===== config.mk =====
export PLATFORM = asap7
export DESIGN_NAME = sync_updown_counter
export DESIGN_NICKNAME = d
export VERILOG_FILES = /design/src/rtl/sync_updown_counter.sv
export SDC_FILE = /design/constraint.sdc
export NUM_CORES = 1
export LEC_CHECK = 0
export ABC_AREA = 1
export BUFFER_PORTS_ARGS = -buffer_cell BUFx2_ASAP7_75t_R
export CAP_MARGIN = 15
export CORE_MARGIN = 1
export CORE_UTILIZATION = 25
export CORNER = WC
export DETAILED_ROUTE_END_ITERATION = 8
export PLACE_DENSITY = 0.48
export SYNTH_ARGS = -nofsm -noshare
export SYNTH_HDL_FRONTEND = slang
export SYNTH_SLANG_ARGS = --single-unit

===== constraint.sdc =====
# times in ps, capacitances in fF
create_clock -name clk -period 250 [get_ports clk]
set_input_delay 50 -clock clk [delete_from_list [all_inputs] [get_ports clk]]
set_output_delay 50 -clock clk [all_outputs]
set_load 3 [all_outputs]

===== src/rtl/sync_updown_counter.sv =====
// sync_updown_counter: parametrised synchronous up/down counter with
// modulus wrap, synchronous clamped parallel load and a registered
// terminal-count pulse (tc), asserted on every edge where the count wraps.
// Optional Gray-coded output port g is enabled by defining SYNC_CNT_GRAY_EN.
// Reset is asynchronous and active-low on rst.
// Priority is rst > load > t.
module sync_updown_counter #(
    parameter int WIDTH     = 3,
    parameter int MODULUS   = 8,
    parameter int RESET_VAL = 0
) (
    input  logic             clk,
    input  logic             rst,
    input  logic             t,
    input  logic             up,
    input  logic             load,
    input  logic [WIDTH-1:0] d,
    output logic [WIDTH-1:0] q,
    output logic             tc
`ifdef SYNC_CNT_GRAY_EN
    ,
    output logic [WIDTH-1:0] g
`endif
);

    // Reject parameter sets the counter cannot represent.
    if ((WIDTH < 1) || (MODULUS < 2) ||
        (longint'(MODULUS) > (longint'(1) << WIDTH)) ||
        (RESET_VAL < 0) || (RESET_VAL >= MODULUS)) begin : g_param_check
        $error("sync_updown_counter: illegal WIDTH/MODULUS/RESET_VAL combination");
    end

    localparam logic [WIDTH:0]   MAX_EXT = (WIDTH+1)'(MODULUS - 1);
    localparam logic [WIDTH:0]   ONE_EXT = (WIDTH+1)'(1);
    localparam logic [WIDTH-1:0] RESET_Q = WIDTH'(RESET_VAL);

    logic [WIDTH-1:0] q_q, q_d;
    logic             tc_q, tc_d;
    logic [WIDTH:0]   q_ext;
    logic [WIDTH:0]   d_ext;
    logic [WIDTH:0]   step_ext;

    // Next count and wrap pulse; arithmetic is one bit wider than the count so
    // the carry/borrow is visible when MODULUS equals 2^WIDTH.
    always_comb begin
        q_d      = q_q;
        tc_d     = 1'b0;
        q_ext    = {1'b0, q_q};
        d_ext    = {1'b0, d};
        step_ext = '0;
        if (load) begin
            if (d_ext > MAX_EXT) begin
                q_d = MAX_EXT[WIDTH-1:0];
            end else begin
                q_d = d;
            end
        end else if (t) begin
            if (up) begin
                step_ext = q_ext + ONE_EXT;
                if (step_ext > MAX_EXT) begin
                    q_d  = '0;
                    tc_d = 1'b1;
                end else begin
                    q_d = step_ext[WIDTH-1:0];
                end
            end else begin
                step_ext = q_ext - ONE_EXT;
                if (step_ext[WIDTH]) begin
                    q_d  = MAX_EXT[WIDTH-1:0];
                    tc_d = 1'b1;
                end else begin
                    q_d = step_ext[WIDTH-1:0];
                end
            end
        end
    end

    // Count and terminal-count registers, cleared asynchronously by rst.
    always_ff @(posedge clk or negedge rst) begin
        if (!rst) begin
            q_q  <= RESET_Q;
            tc_q <= 1'b0;
        end else begin
            q_q  <= q_d;
            tc_q <= tc_d;
        end
    end

    assign q  = q_q;
    assign tc = tc_q;

`ifdef SYNC_CNT_GRAY_EN
    localparam logic [WIDTH-1:0] RESET_G = RESET_Q ^ (RESET_Q >> 1);

    logic [WIDTH-1:0] g_q, g_d;

    // Gray code of the next count, so g is registered on the same edge as q.
    always_comb begin
        g_d = q_d ^ (q_d >> 1);
    end

    // Gray output register.
    always_ff @(posedge clk or negedge rst) begin
        if (!rst) begin
            g_q <= RESET_G;
        end else begin
            g_q <= g_d;
        end
    end

    assign g = g_q;
`endif

endmodule


# == Word level (Yosys, flattened, before mapping) ==
# Index checks and enable logic that the tools add are counted.
# totals
register_bits,4
in_bits,8
out_inout_bits,4
word_cells,16
# classes
n_addsub,2
magnitude_cmp,1
muxes,10
reduce_logical,1
# ops
op,count
two-way mux 3 bit,5
two-way mux 1 bit,5
"adder 3 x 1 -> 4 bit, second input constant",1
"> comparator 4 x 3 -> 1 bit, second input constant",1
"subtractor 3 x 1 -> 4 bit, second input constant",1
nonzero test 2 bit,1

# == Depth between registers and ports, before layout ==
# Gate-level depths: netlist of run 1.
# logic_depth
depth_word,6
depth_mapped,5

# == Least setup slack after synthesis of run 1 ==
# OpenSTA, ideal clock, no wires.
# synth_path
kind,flip-flop to flip-flop
from,"register q_q[1], in the netlist q[1]"
to,"register q_q[1], in the netlist q[1]"
setup_time_ps,36.8
arrival_time_ps,247.4
t_required_ps,213.2
setup_slack_ps,-34.2
stages_incl_launch_ff,5
path_buffers,0
synth_period_minus_slack_ps,284.2
cell_sequence,DFFASRHQNx1 INVx1 AND3x1 AOI21x1 OAI21x1
# synth_via
elab_chain_len,6
word_cells_on_any_way,8
cone_classes,add/sub (2); order compare (1); mux (5)
# synth_lines
item,line_no,text
start: declaration,37,"logic [WIDTH-1:0] q_q, q_d;"
start signal: assignment,84,q_q <= q_d;
adder 3 x 1 -> 4 bit,59,step_ext = q_ext + ONE_EXT;
> comparator 4 x 3 -> 1 bit,60,if (step_ext > MAX_EXT) begin
two-way mux 3 bit,60,
two-way mux 3 bit (*),58,if (up) begin
two-way mux 3 bit (*),57,end else if (t) begin
two-way mux 3 bit (*),51,if (load) begin
# Mark *: on every way between the ends. The rest lies on a longest branch, timed or not. The select of a mux whose other input is x is not followed.
# A chain may end at the register's enable or synchronous reset.

# == Worst setup path in the final report of run 1 ==
# layout_path
from,"register q_q[0], in the netlist q[0]"
to,"register q_q[1], in the netlist q[1]"
# The elaborated chain is that of the path after synthesis.

==> out/results.ini, run 1 <==
[final_layout]
nets=72
n_fill_cell=115
fin_area_um2=7.48
area_growth_pct=75.1
drive_above_1_share_pct=54.8
layout.cells.non_filler=92
n_antenna_cell=0

[setup_path]
crit_path_end_kind=register
rr_worst_depth=4
critPathKind=reg -> reg
crit_arrival_ps=298
r2r_slack_ps=-28
startpoint_type=register
cp.required_ps=270
worstReg2RegStart=q[0]$_DFFE_PN0P_
worst-path-max-fanout=3
r2r-end=q[1]$_DFFE_PN0P_

[synth]
yosysSeqAreaShare_pct=35.5
synth_commonest_cells=INVx1, AND3x1, DFFASRHQNx1, AOI21x1, OAI21x1
synth_warnings=1
synth-adder-area-share_pct=0
synth_area_leader_cell=DFFASRHQNx1
synth_compound_area_share_pct=18.4
synth_xor_area_share_pct=7.51
netlist_area_um2=4.27
ys_ff_latch=4
syn_area_per_cell_um2=0.126
synth_most_common_cell=INVx1
synth_comb_area_leader=simple AND/OR/NAND/NOR gates
yosysTopAreaCellShare_pct=35.5
ys_types=16
synthCells=34
synthArstFlopShare_pct=100
synth-simple-area-share_pct=29.0
synth_top_flop_cell=DFFASRHQNx1
synthTopCellsByArea=DFFASRHQNx1, AND3x1, AOI21x1

[routing]
drt-total-wl_um=87
routedWlPerCell_um=0.946
drtIter0Drc=0
drcViolationCount=0
drtAntennaViolNets=0
first_pass_iters=1
viasPerCell=4.02
vias=370

[timing]
finClkSkew_ps=1.74
fmax_mhz=3590
relSlewSlack_pct=85.1
fin_crit_sh_pct=111
slew_viol_final=0
hold_viol_final=0
setup_viol=6
rsz0062_at_grt=true
setup_slack_ps=-28.4
hold_ws_ps=14.9
worst_slew_pin_slew_ps=47.8
fin_crit_ps=278

[floorplanning]
dieArea_um2=37.6
core_um2=16.6
die_height_um=6.13
start_util_pct=25.7
io_pins=12
row_count=15
die_w_um=6.13

[pwr]
switching_share_pct=34.2
power.internal_mw=0.0379
total_power_mw=0.0577
seq_power_share_pct=25.0
irDropWorstVdd_mv=1.55
p_leak_nw=74.4
pwr-share-comb_pct=48.1
clockPowerShare_pct=26.9
power_density_nw_per_um2=7720
switchingPower_mw=0.0198

[placement]
portBuffers=11
dp_hpwl_um=71.6
place_ws_ps=-28.5
dp_cells=84
gp_routability_congestion=0.469
dpl-instance-area_um2=6.60

[worst_hold_path]
hold_path.class=in -> async

[outcome]
violations=negative setup slack
status=finished with violations

[clock_tree]
clockBufferDepth=2
path_clk_slew_ps=15
cts_tree=done
clk_latency_ps=50
cts_root_buf=BUFx2
cts-htree-levels=1
cts_buffers=3
clkSinkCount=4

[global_route]
track_usage_pct=3.68
grt_pass1_wl_um=160
overflow=0
grt_pass1_vias=404
grt_max_degree=6

[flow_run]
drv_cap=0

power groups by stage:
stage / Sequential, mW / Combinational (mW) / Clock, mW
global route: 0.0145 / 0.0290 / 0.0166
floorplan: 0.0161 / 0.0130 / 0
detailed placement: 0.0151 / 0.0222 / 0
finish: 0.0144 / 0.0278 / 0.0155
global placement: 0.0151 / 0.0223 / 0
CTS: 0.0144 / 0.0279 / 0.0156
critical path, stage by stage, from the launching register on:
cell         delay (ps)
DFFASRHQNx1          95
BUFx3                44
XOR2x2               51
XOR2x2               41
OAI21x1              17
worst max path at each step:
stage                       end  depth (start not counted)             start
6_report       q[1]$_DFFE_PN0P_                          4  q[0]$_DFFE_PN0P_
5_1_grt        q[1]$_DFFE_PN0P_                          4  q[0]$_DFFE_PN0P_
4_1_cts        q[1]$_DFFE_PN0P_                          4  q[0]$_DFFE_PN0P_
3_5_place_dp   q[1]$_DFFE_PN0P_                          3  q[0]$_DFFE_PN0P_
3_3_place_gp   q[1]$_DFFE_PN0P_                          3  q[0]$_DFFE_PN0P_
2_1_floorplan  q[1]$_DFFE_PN0P_                          3  q[0]$_DFFE_PN0P_
metrics by stage:
stage | utilization, % | setup TNS, ps
after floorplan | - | -82.5
after global routing | 45.0 | -151
after detailed placement | 39.7 | -107
after CTS | 45.0 | -108
after global placement | 39.7 | -97.2
final | 45.0 | -109
flip-flops by register name, summed over array words and instances (netlist names):
name,count
q,3
tc,1
layer usage:
| layer | GRT usage, % | vias to the layer above | part of all wire (%) | routed length [um] |
|---|---|---|---|---|
| M7 | 0 | - | 0 | 0 |
| M6 | 0 | 0 | 0 | 0 |
| M5 | 3.16 | 0 | 4.6 | 4 |
| M4 | 2.01 | 7 | 13 | 11 |
| M3 | 7.01 | 16 | 46 | 40 |
| M2 | 6.20 | 188 | 36 | 31 |
| M1 | - | 159 | - | - |
placed cells by master, fill, tap and decap left out:
master / synthesis / layout
BUFx2: 0 / 18
AND2x2: 2 / 2
NAND3x1: 1 / 1
DFFASRHQNx1: 4 / 4
INVx1: 7 / 5
AND3x1: 4 / 4
NAND2x2: 1 / 1
AOI21x1: 3 / 3
NOR2x2: 1 / 1
AO21x1: 1 / 1
NOR2x1: 1 / 1
NAND2x1: 1 / 1
OAI21x1: 3 / 3
BUFx3: 0 / 3
TIEHIx1: 1 / 4
OR3x1: 1 / 1
XOR2x2: 2 / 2
INVx2: 1 / 2
INVx3: 0 / 1
BUFx6f: 0 / 4
logic make-up (layout without fill, tap and decap cells):
kind of cell / count (synthesis) / count (layout)
AOI/OAI and AO/OA: 7 / 7
xor gates and xnor gates: 2 / 2
buffers and inverters: 8 / 33
DFF: 4 / 4
other: 1 / 4
and+or+nand+nor: 12 / 12
timing repair:
action,CTS,global route
setup endpoints to repair,7,6
pin swaps,3,1
setup buffers,4,0
endpoints found under the hold margin,4,0
hold buffers,1,0
resized for setup,10,0
cell type report:
class	count	area, um2	area share [%]
clock buffers	3	0.219	2.92
repair buffers	22	1.94	25.9
well taps	30	0.875	11.7
tie cells	4	0.175	2.34
multi-input cells	21	2.35	31.4
inverters	8	0.408	5.46
flip-flops and latches	4	1.52	20.3
(Power assumes the default switching activity.)
==> run 2: changes to the inputs <==
--- a/config.mk
+++ b/config.mk
@@ -13,6 +13,8 @@
 export CORNER = WC
 export DETAILED_ROUTE_END_ITERATION = 8
 export PLACE_DENSITY = 0.48
+export SLEW_MARGIN = 40
 export SYNTH_ARGS = -nofsm -noshare
 export SYNTH_HDL_FRONTEND = slang
 export SYNTH_SLANG_ARGS = --single-unit
+export TNS_END_PERCENT = 50
==> run 2 against run 1 <==
Wire length grew 1.1%. Sequential power barely moved. The run still ends with negative setup slack unresolved. Core utilization shrank 1.3 points. Clock skew up 0.64 ps. Design area shrank 2.9%. Worst setup slack worse by 0.38 ps. Count of clock-buffer cells in the layout did not move. Critical path depth is the same. Clock power about the same. Power shrank 1.7%.
==> out/results.ini, run 2 (synthesis gave the netlist of run 1 again) <==
[outcome]
status=finished with violations
violations=negative setup slack

[global_route]
m3_usage_pct=6.83  ; -0.18 points
grt_pass1_wl_um=157  ; -1.9%
busiest_layer=M3
grt_max_degree=6  ; unchanged
overflow=0  ; unchanged
m4_usage_pct=1.54  ; -0.47 points
track_usage_pct=3.58  ; -0.11 points
grt_pass1_vias=390  ; -3.5%
gr-usage-m2_pct=6.39  ; +0.19 points

[setup_path]
startpoint_type=register
critPathBufInv=1  ; unchanged
crit_path_end_kind=register
max_stage_delay_ps=95  ; about the same
crit_top_cell=XOR2x2
critPathTopFamily=flip-flops
worst-path-max-fanout=3  ; unchanged
crit_arrival_ps=299  ; about the same
critPathKind=reg -> reg
worstPathCellList=BUFx3 -> XOR2x2 -> XOR2x2 -> OAI21x1
slowest_stage=DFFASRHQNx1
cp.required_ps=271  ; about the same

[timing]
hold_viol_final=0  ; unchanged
fin_crit_sh_pct=112  ; +0.15 points
rsz0062_at_grt=true
worst_slew_pin_slew_ps=49.2  ; +1.39 ps
slew_viol_final=0  ; unchanged
fmax_mhz=3590  ; -0.14%
finClkSkew_ps=2.38  ; +0.642 ps
fin_crit_ps=279  ; +0.378 ps
hold_ws_ps=15.0  ; +0.0977 ps
relSlewSlack_pct=84.6  ; -0.43 points
setup_slack_ps=-28.8  ; -0.378 ps
setup_viol=6  ; unchanged

[placement]
gp_routability_congestion=0.469  ; -0.13%
portBuffers=11  ; unchanged
place_ws_ps=-28.2  ; +0.305 ps
dp_hpwl_um=75.4  ; +5.3%
dp_cells=84  ; unchanged
dpl-instance-area_um2=6.60  ; unchanged

[clock_tree]
cts_tree=done
clockBufferDepth=2  ; unchanged
cts-htree-levels=1  ; unchanged
clk_latency_ps=51  ; about the same
cts_buffers=3  ; unchanged
cts_root_buf=BUFx2
clkSinkCount=4  ; unchanged
path_clk_slew_ps=16  ; about the same

[pwr]
switchingPower_mw=0.0198  ; +0.28%
pwr-share-comb_pct=47.0  ; -1.1 points
clockPowerShare_pct=27.7  ; +0.8 points
p_leak_nw=71.3  ; -4.2%
irDropWorstVdd_mv=1.54  ; -0.74%
switching_share_pct=34.9  ; +0.69 points
seq_power_share_pct=25.4  ; +0.4 points
power.internal_mw=0.0369  ; -2.7%
power_density_nw_per_um2=7820  ; +1.3%

[worst_hold_path]
hold_path.class=in -> async

[floorplanning]
start_util_pct=25.7  ; unchanged
die_height_um=6.13  ; unchanged
dieArea_um2=37.6  ; unchanged
core_um2=16.6  ; unchanged
row_count=15  ; unchanged
io_pins=12  ; unchanged
die_w_um=6.13  ; unchanged

[final_layout]
multi_input_area_um2=2.35  ; unchanged
fin_area_um2=7.26  ; -2.9%
area_growth_pct=70.0
drive_above_1_share_pct=52.5  ; -2.3 points
mostFrequentLayoutCells=BUFx2, INVx1
n_fill_cell=109  ; -5.2%
layout.cells.non_filler=89  ; -3.3%
n_antenna_cell=0  ; unchanged
nets=69  ; -4.2%
final_common_cell=BUFx2
largest_register_ffs=3  ; unchanged
area.sequential_um2=1.52  ; unchanged

[routing]
drtAntennaViolNets=0  ; unchanged
vias=370  ; unchanged
viasPerCell=4.16  ; +3.4%
routedWlPerCell_um=0.989  ; +4.6%
drcViolationCount=0  ; unchanged
drt-total-wl_um=88  ; +1.1%
drtIter0Drc=0  ; unchanged
first_pass_iters=1  ; unchanged

[flow_run]
drv_cap=0  ; unchanged

-- run 2: final cells by class --
class | instances | share of cell area, %
timing repair buffer | 19 | 23.5
multi-input combinational | 21 | 32.3
tie | 4 | 2.41
sequential | 4 | 20.9
inverter | 8 | 5.82
tap | 30 | 12.0
clock buffer | 3 | 3.01
-- run 2: routing by layer --
layer | wire [um] | up-vias | share of wire [%]
M7 | 0 | - | 0
M6 | 0 | 0 | 0
M5 | 5 | 0 | 5.7
M4 | 9 | 7 | 10
M3 | 42 | 16 | 48
M2 | 31 | 194 | 35
M1 | - | 153 | -
-- run 2: repair_timing --
action	CTS	global route
pin swaps	1	1
hold buffers	1	0
endpoints found under the setup margin	7	6
hold endpoints to repair	4	0
cloned	0	0
gates resized for setup	11	0
setup buffers	1	0
-- run 2: power by group through the flow --
stage / Sequential, mW / Combinational [mW] / Clock [mW]
floorplan: 0.0161 / 0.0129 / 0
global placement: 0.0151 / 0.0226 / 0
global route: 0.0146 / 0.0279 / 0.0170
CTS: 0.0144 / 0.0268 / 0.0160
detailed placement: 0.0151 / 0.0225 / 0
finish: 0.0144 / 0.0266 / 0.0157
-- run 2: worst reg2reg max path, delay by kind of cell, from the launching register on --
family                    cells  stage delay, ps
DFF                           1              95
xor gates and xnor gates      2              92
buffers and inverters         1              44
AOI/OAI and AO/OA             1              18
-- run 2: final timing paths --
kind	start	endpoint	slack [ps]	cells after the start
max	q[0]$_DFFE_PN0P_	q[1]$_DFFE_PN0P_	-29	4
min	rst	q[1]$_DFFE_PN0P_	15	2
max reg2reg	q[0]$_DFFE_PN0P_	q[1]$_DFFE_PN0P_	-29	4
min reg2reg	q[2]$_DFFE_PN0P_	tc$_DFF_PN0_	111	2
max in group asynchronous	rst	q[2]$_DFFE_PN0P_	220	2
min in group clk	d[1]	q[1]$_DFFE_PN0P_	31	3
-- run 2: through the flow --
| stage | utilization [%] | setup TNS (ps) | total power [mW] |
|---|---|---|---|
| final | 43.7 | -113 | 0.0567 |
| after global placement | 39.7 | -92.8 | 0.0376 |
| after detailed placement | 39.7 | -104 | 0.0376 |
| after global routing | 43.7 | -167 | 0.0594 |
| after CTS | 43.7 | -114 | 0.0573 |
| after floorplan | - | -84.0 | 0.0290 |
==> run 3: changes to the inputs <==
--- a/config.mk
+++ b/config.mk
@@ -8,11 +8,11 @@
 export ABC_AREA = 1
 export BUFFER_PORTS_ARGS = -buffer_cell BUFx2_ASAP7_75t_R
 export CAP_MARGIN = 15
-export CORE_MARGIN = 1
-export CORE_UTILIZATION = 25
+export CORE_AREA = 1 1 5.1 5.3
 export CORNER = WC
 export DETAILED_ROUTE_END_ITERATION = 8
-export PLACE_DENSITY = 0.48
+export DIE_AREA = 0 0 6.1 6.3
+export PLACE_DENSITY = 0.49
 export SLEW_MARGIN = 40
 export SYNTH_ARGS = -nofsm -noshare
 export SYNTH_HDL_FRONTEND = slang
==> run 3 against run 2 <==
The flow still finishes with violations (negative setup slack). Cell count stayed put. Clock skew is 0.40 ps lower. Wire length is 9.1% lower. Via count is 4.9% lower. Largest cell class unchanged.
==> out/results.ini, run 3 (synthesis gave the netlist of run 1 again) <==
[timing]
fmax_mhz=3620  ; +0.90%
relSlewSlack_pct=85.2  ; +0.55 points
slew_viol_final=0  ; unchanged
hold_viol_final=0  ; unchanged
fin_crit_sh_pct=111  ; -1.0 points
rsz0062_at_grt=true
setup_slack_ps=-26.3  ; +2.50 ps
setup_viol=7  ; +1
worst_slew_pin_slew_ps=47.5  ; -1.74 ps
tns_ps=-118  ; -5.70 ps
fin_crit_ps=276  ; -2.50 ps
finClkSkew_ps=1.98  ; -0.402 ps

[global_route]
grt_pass1_vias=370  ; -5.1%
grt_max_degree=6  ; unchanged
track_usage_pct=3.16  ; -0.42 points
overflow=0  ; unchanged
grt_pass1_wl_um=143  ; -8.9%

[final_layout]
n_antenna_cell=0  ; unchanged
layout.cells.non_filler=89  ; unchanged
fin_area_um2=7.26  ; unchanged
area_growth_pct=70.0  ; unchanged
nets=69  ; unchanged
largest_register_ffs=3  ; unchanged
final_core_util_pct=44.3  ; +0.58 points
mostFrequentLayoutCells=BUFx2, INVx1
final_common_cell=BUFx2
drive_above_1_share_pct=52.5  ; unchanged

[placement]
gp_routability_congestion=0.476  ; +1.6%
portBuffers=11  ; unchanged
dp_cells=83  ; -1.2%
dp_hpwl_um=67.6  ; -10%
dpl-instance-area_um2=6.53  ; -1.1%

[floorplanning]
dieArea_um2=38.4  ; +2.2%
io_pins=12  ; unchanged
die_w_um=6.10  ; -0.54%
row_count=15  ; unchanged
core_um2=16.4  ; -1.3%
die_height_um=6.30  ; +2.7%
start_util_pct=26.0  ; +0.34 points

[routing]
first_pass_iters=1  ; unchanged
routedWlPerCell_um=0.899  ; -9.1%
viasPerCell=3.96  ; -4.9%
wl_m2_um=28  ; -9.7%
wl_m3_um=34  ; -19%
drt-total-wl_um=80  ; -9.1%
drtIter0Drc=0  ; unchanged
drcViolationCount=0  ; unchanged
drtAntennaViolNets=0  ; unchanged
vias=352  ; -4.9%
m4WireLength_um=11  ; +22%

[pwr]
power_density_nw_per_um2=7800  ; -0.25%
irDropWorstVdd_mv=1.54  ; -0.39%
pwr-share-comb_pct=46.7  ; -0.3 points
p_leak_nw=71.2  ; about the same
power.internal_mw=0.0368  ; -0.16%
total_power_mw=0.0566  ; -0.25%
switching_share_pct=34.9  ; -0.060 points
clockPowerShare_pct=27.8  ; about the same
seq_power_share_pct=25.4  ; about the same
switchingPower_mw=0.0197  ; -0.43%

[setup_path]
crit_arrival_ps=297  ; -3 ps
rr_worst_depth=4  ; unchanged
max_stage_delay_ps=93  ; -2 ps
r2r-end=q[1]$_DFFE_PN0P_
worstReg2RegStart=q[0]$_DFFE_PN0P_
crit_path_end_kind=register
critPathKind=reg -> reg
worstPathCellList=BUFx3 -> XOR2x2 -> XOR2x2 -> OAI21x1
worst-path-max-fanout=3  ; unchanged
crit_top_cell=XOR2x2
r2r_slack_ps=-26  ; +2 ps
startpoint_type=register
slowest_stage=DFFASRHQNx1
cp.required_ps=270  ; about the same

[flow_run]
drv_cap=0  ; unchanged

[clock_tree]
path_clk_slew_ps=16  ; about the same
clockBufferDepth=2  ; unchanged
cts_tree=done
cts-htree-levels=1  ; unchanged
clk_latency_ps=51  ; about the same
cts_buffers=3  ; unchanged
cts_root_buf=BUFx2
clkSinkCount=4  ; unchanged

[outcome]
violations=negative setup slack
status=finished with violations

[worst_hold_path]
hold_path.class=in -> async

==> run 3: cell counts in the layout (fill, tap and decap cells not counted) <==
No cell type changed its count.
==> run 3: power groups by stage <==
stage	logic, mW	clock network (mW)	registers [mW]
after floorplan	0.0129	0	0.0161
after global placement	0.0220	0	0.0151
after detailed placement	0.0219	0	0.0151
after CTS	0.0261	0.0161	0.0144
after global routing	0.0276	0.0172	0.0145
final	0.0265	0.0158	0.0144
==> run 3: timing repair <==
item	in CTS	in global routing
hold buffers	1	0
setup endpoints to repair	7	6
setup buffers	1	1
endpoints found under the hold margin	4	0
gates resized for setup	10	1
pin swaps	1	0
==> run 3: cell type report <==
cell class	count	area, um2
clock buffers	3	0.219
tie cells	4	0.175
multi-input cells	21	2.35
flip-flops and latches	4	1.52
repair buffers	19	1.71
inverters	8	0.423
well taps	30	0.875
fillers	91	9.14
==> run 3: metal layers <==
layer	vias to the layer above	part of all wire [%]	global-route usage, %
M7	-	0	0
M6	0	0	0
M5	0	6.3	3.16
M4	6	14	2.06
M3	21	43	5.21
M2	173	35	5.45
M1	152	-	-
==> run 3: critical path: cells and delay by family, from the launching register on <==
kind                   cells  cell delay (ps)
buffers and inverters      1               44
AO/OA/AOI/OAI              1               18
flip-flops                 1               93
XOR/XNOR                   2               92
==> run 3: stage by stage <==
stage | hold slack (ps) | setup slack [ps]
finish | 14.0 | -26.3
global route | 11.9 | -30.4
CTS | 13.8 | -26.6
detailed placement | 46.7 | -28.8
global placement | 46.8 | -27.4
floorplan | 21.8 | -27.8
==> run 3: worst max path at each step <==
| stage | start | endpoint | slack [ps] | cells past startpoint |
|---|---|---|---|---|
| final | q[0]$_DFFE_PN0P_ | q[1]$_DFFE_PN0P_ | -26 | 4 |
| after global routing | q[0]$_DFFE_PN0P_ | q[1]$_DFFE_PN0P_ | -30 | 4 |
| after CTS | q[0]$_DFFE_PN0P_ | q[1]$_DFFE_PN0P_ | -27 | 4 |
| after detailed placement | q[0]$_DFFE_PN0P_ | q[1]$_DFFE_PN0P_ | -29 | 3 |
| after global placement | q[0]$_DFFE_PN0P_ | q[1]$_DFFE_PN0P_ | -27 | 3 |
| after floorplan | q[0]$_DFFE_PN0P_ | q[1]$_DFFE_PN0P_ | -28 | 3 |
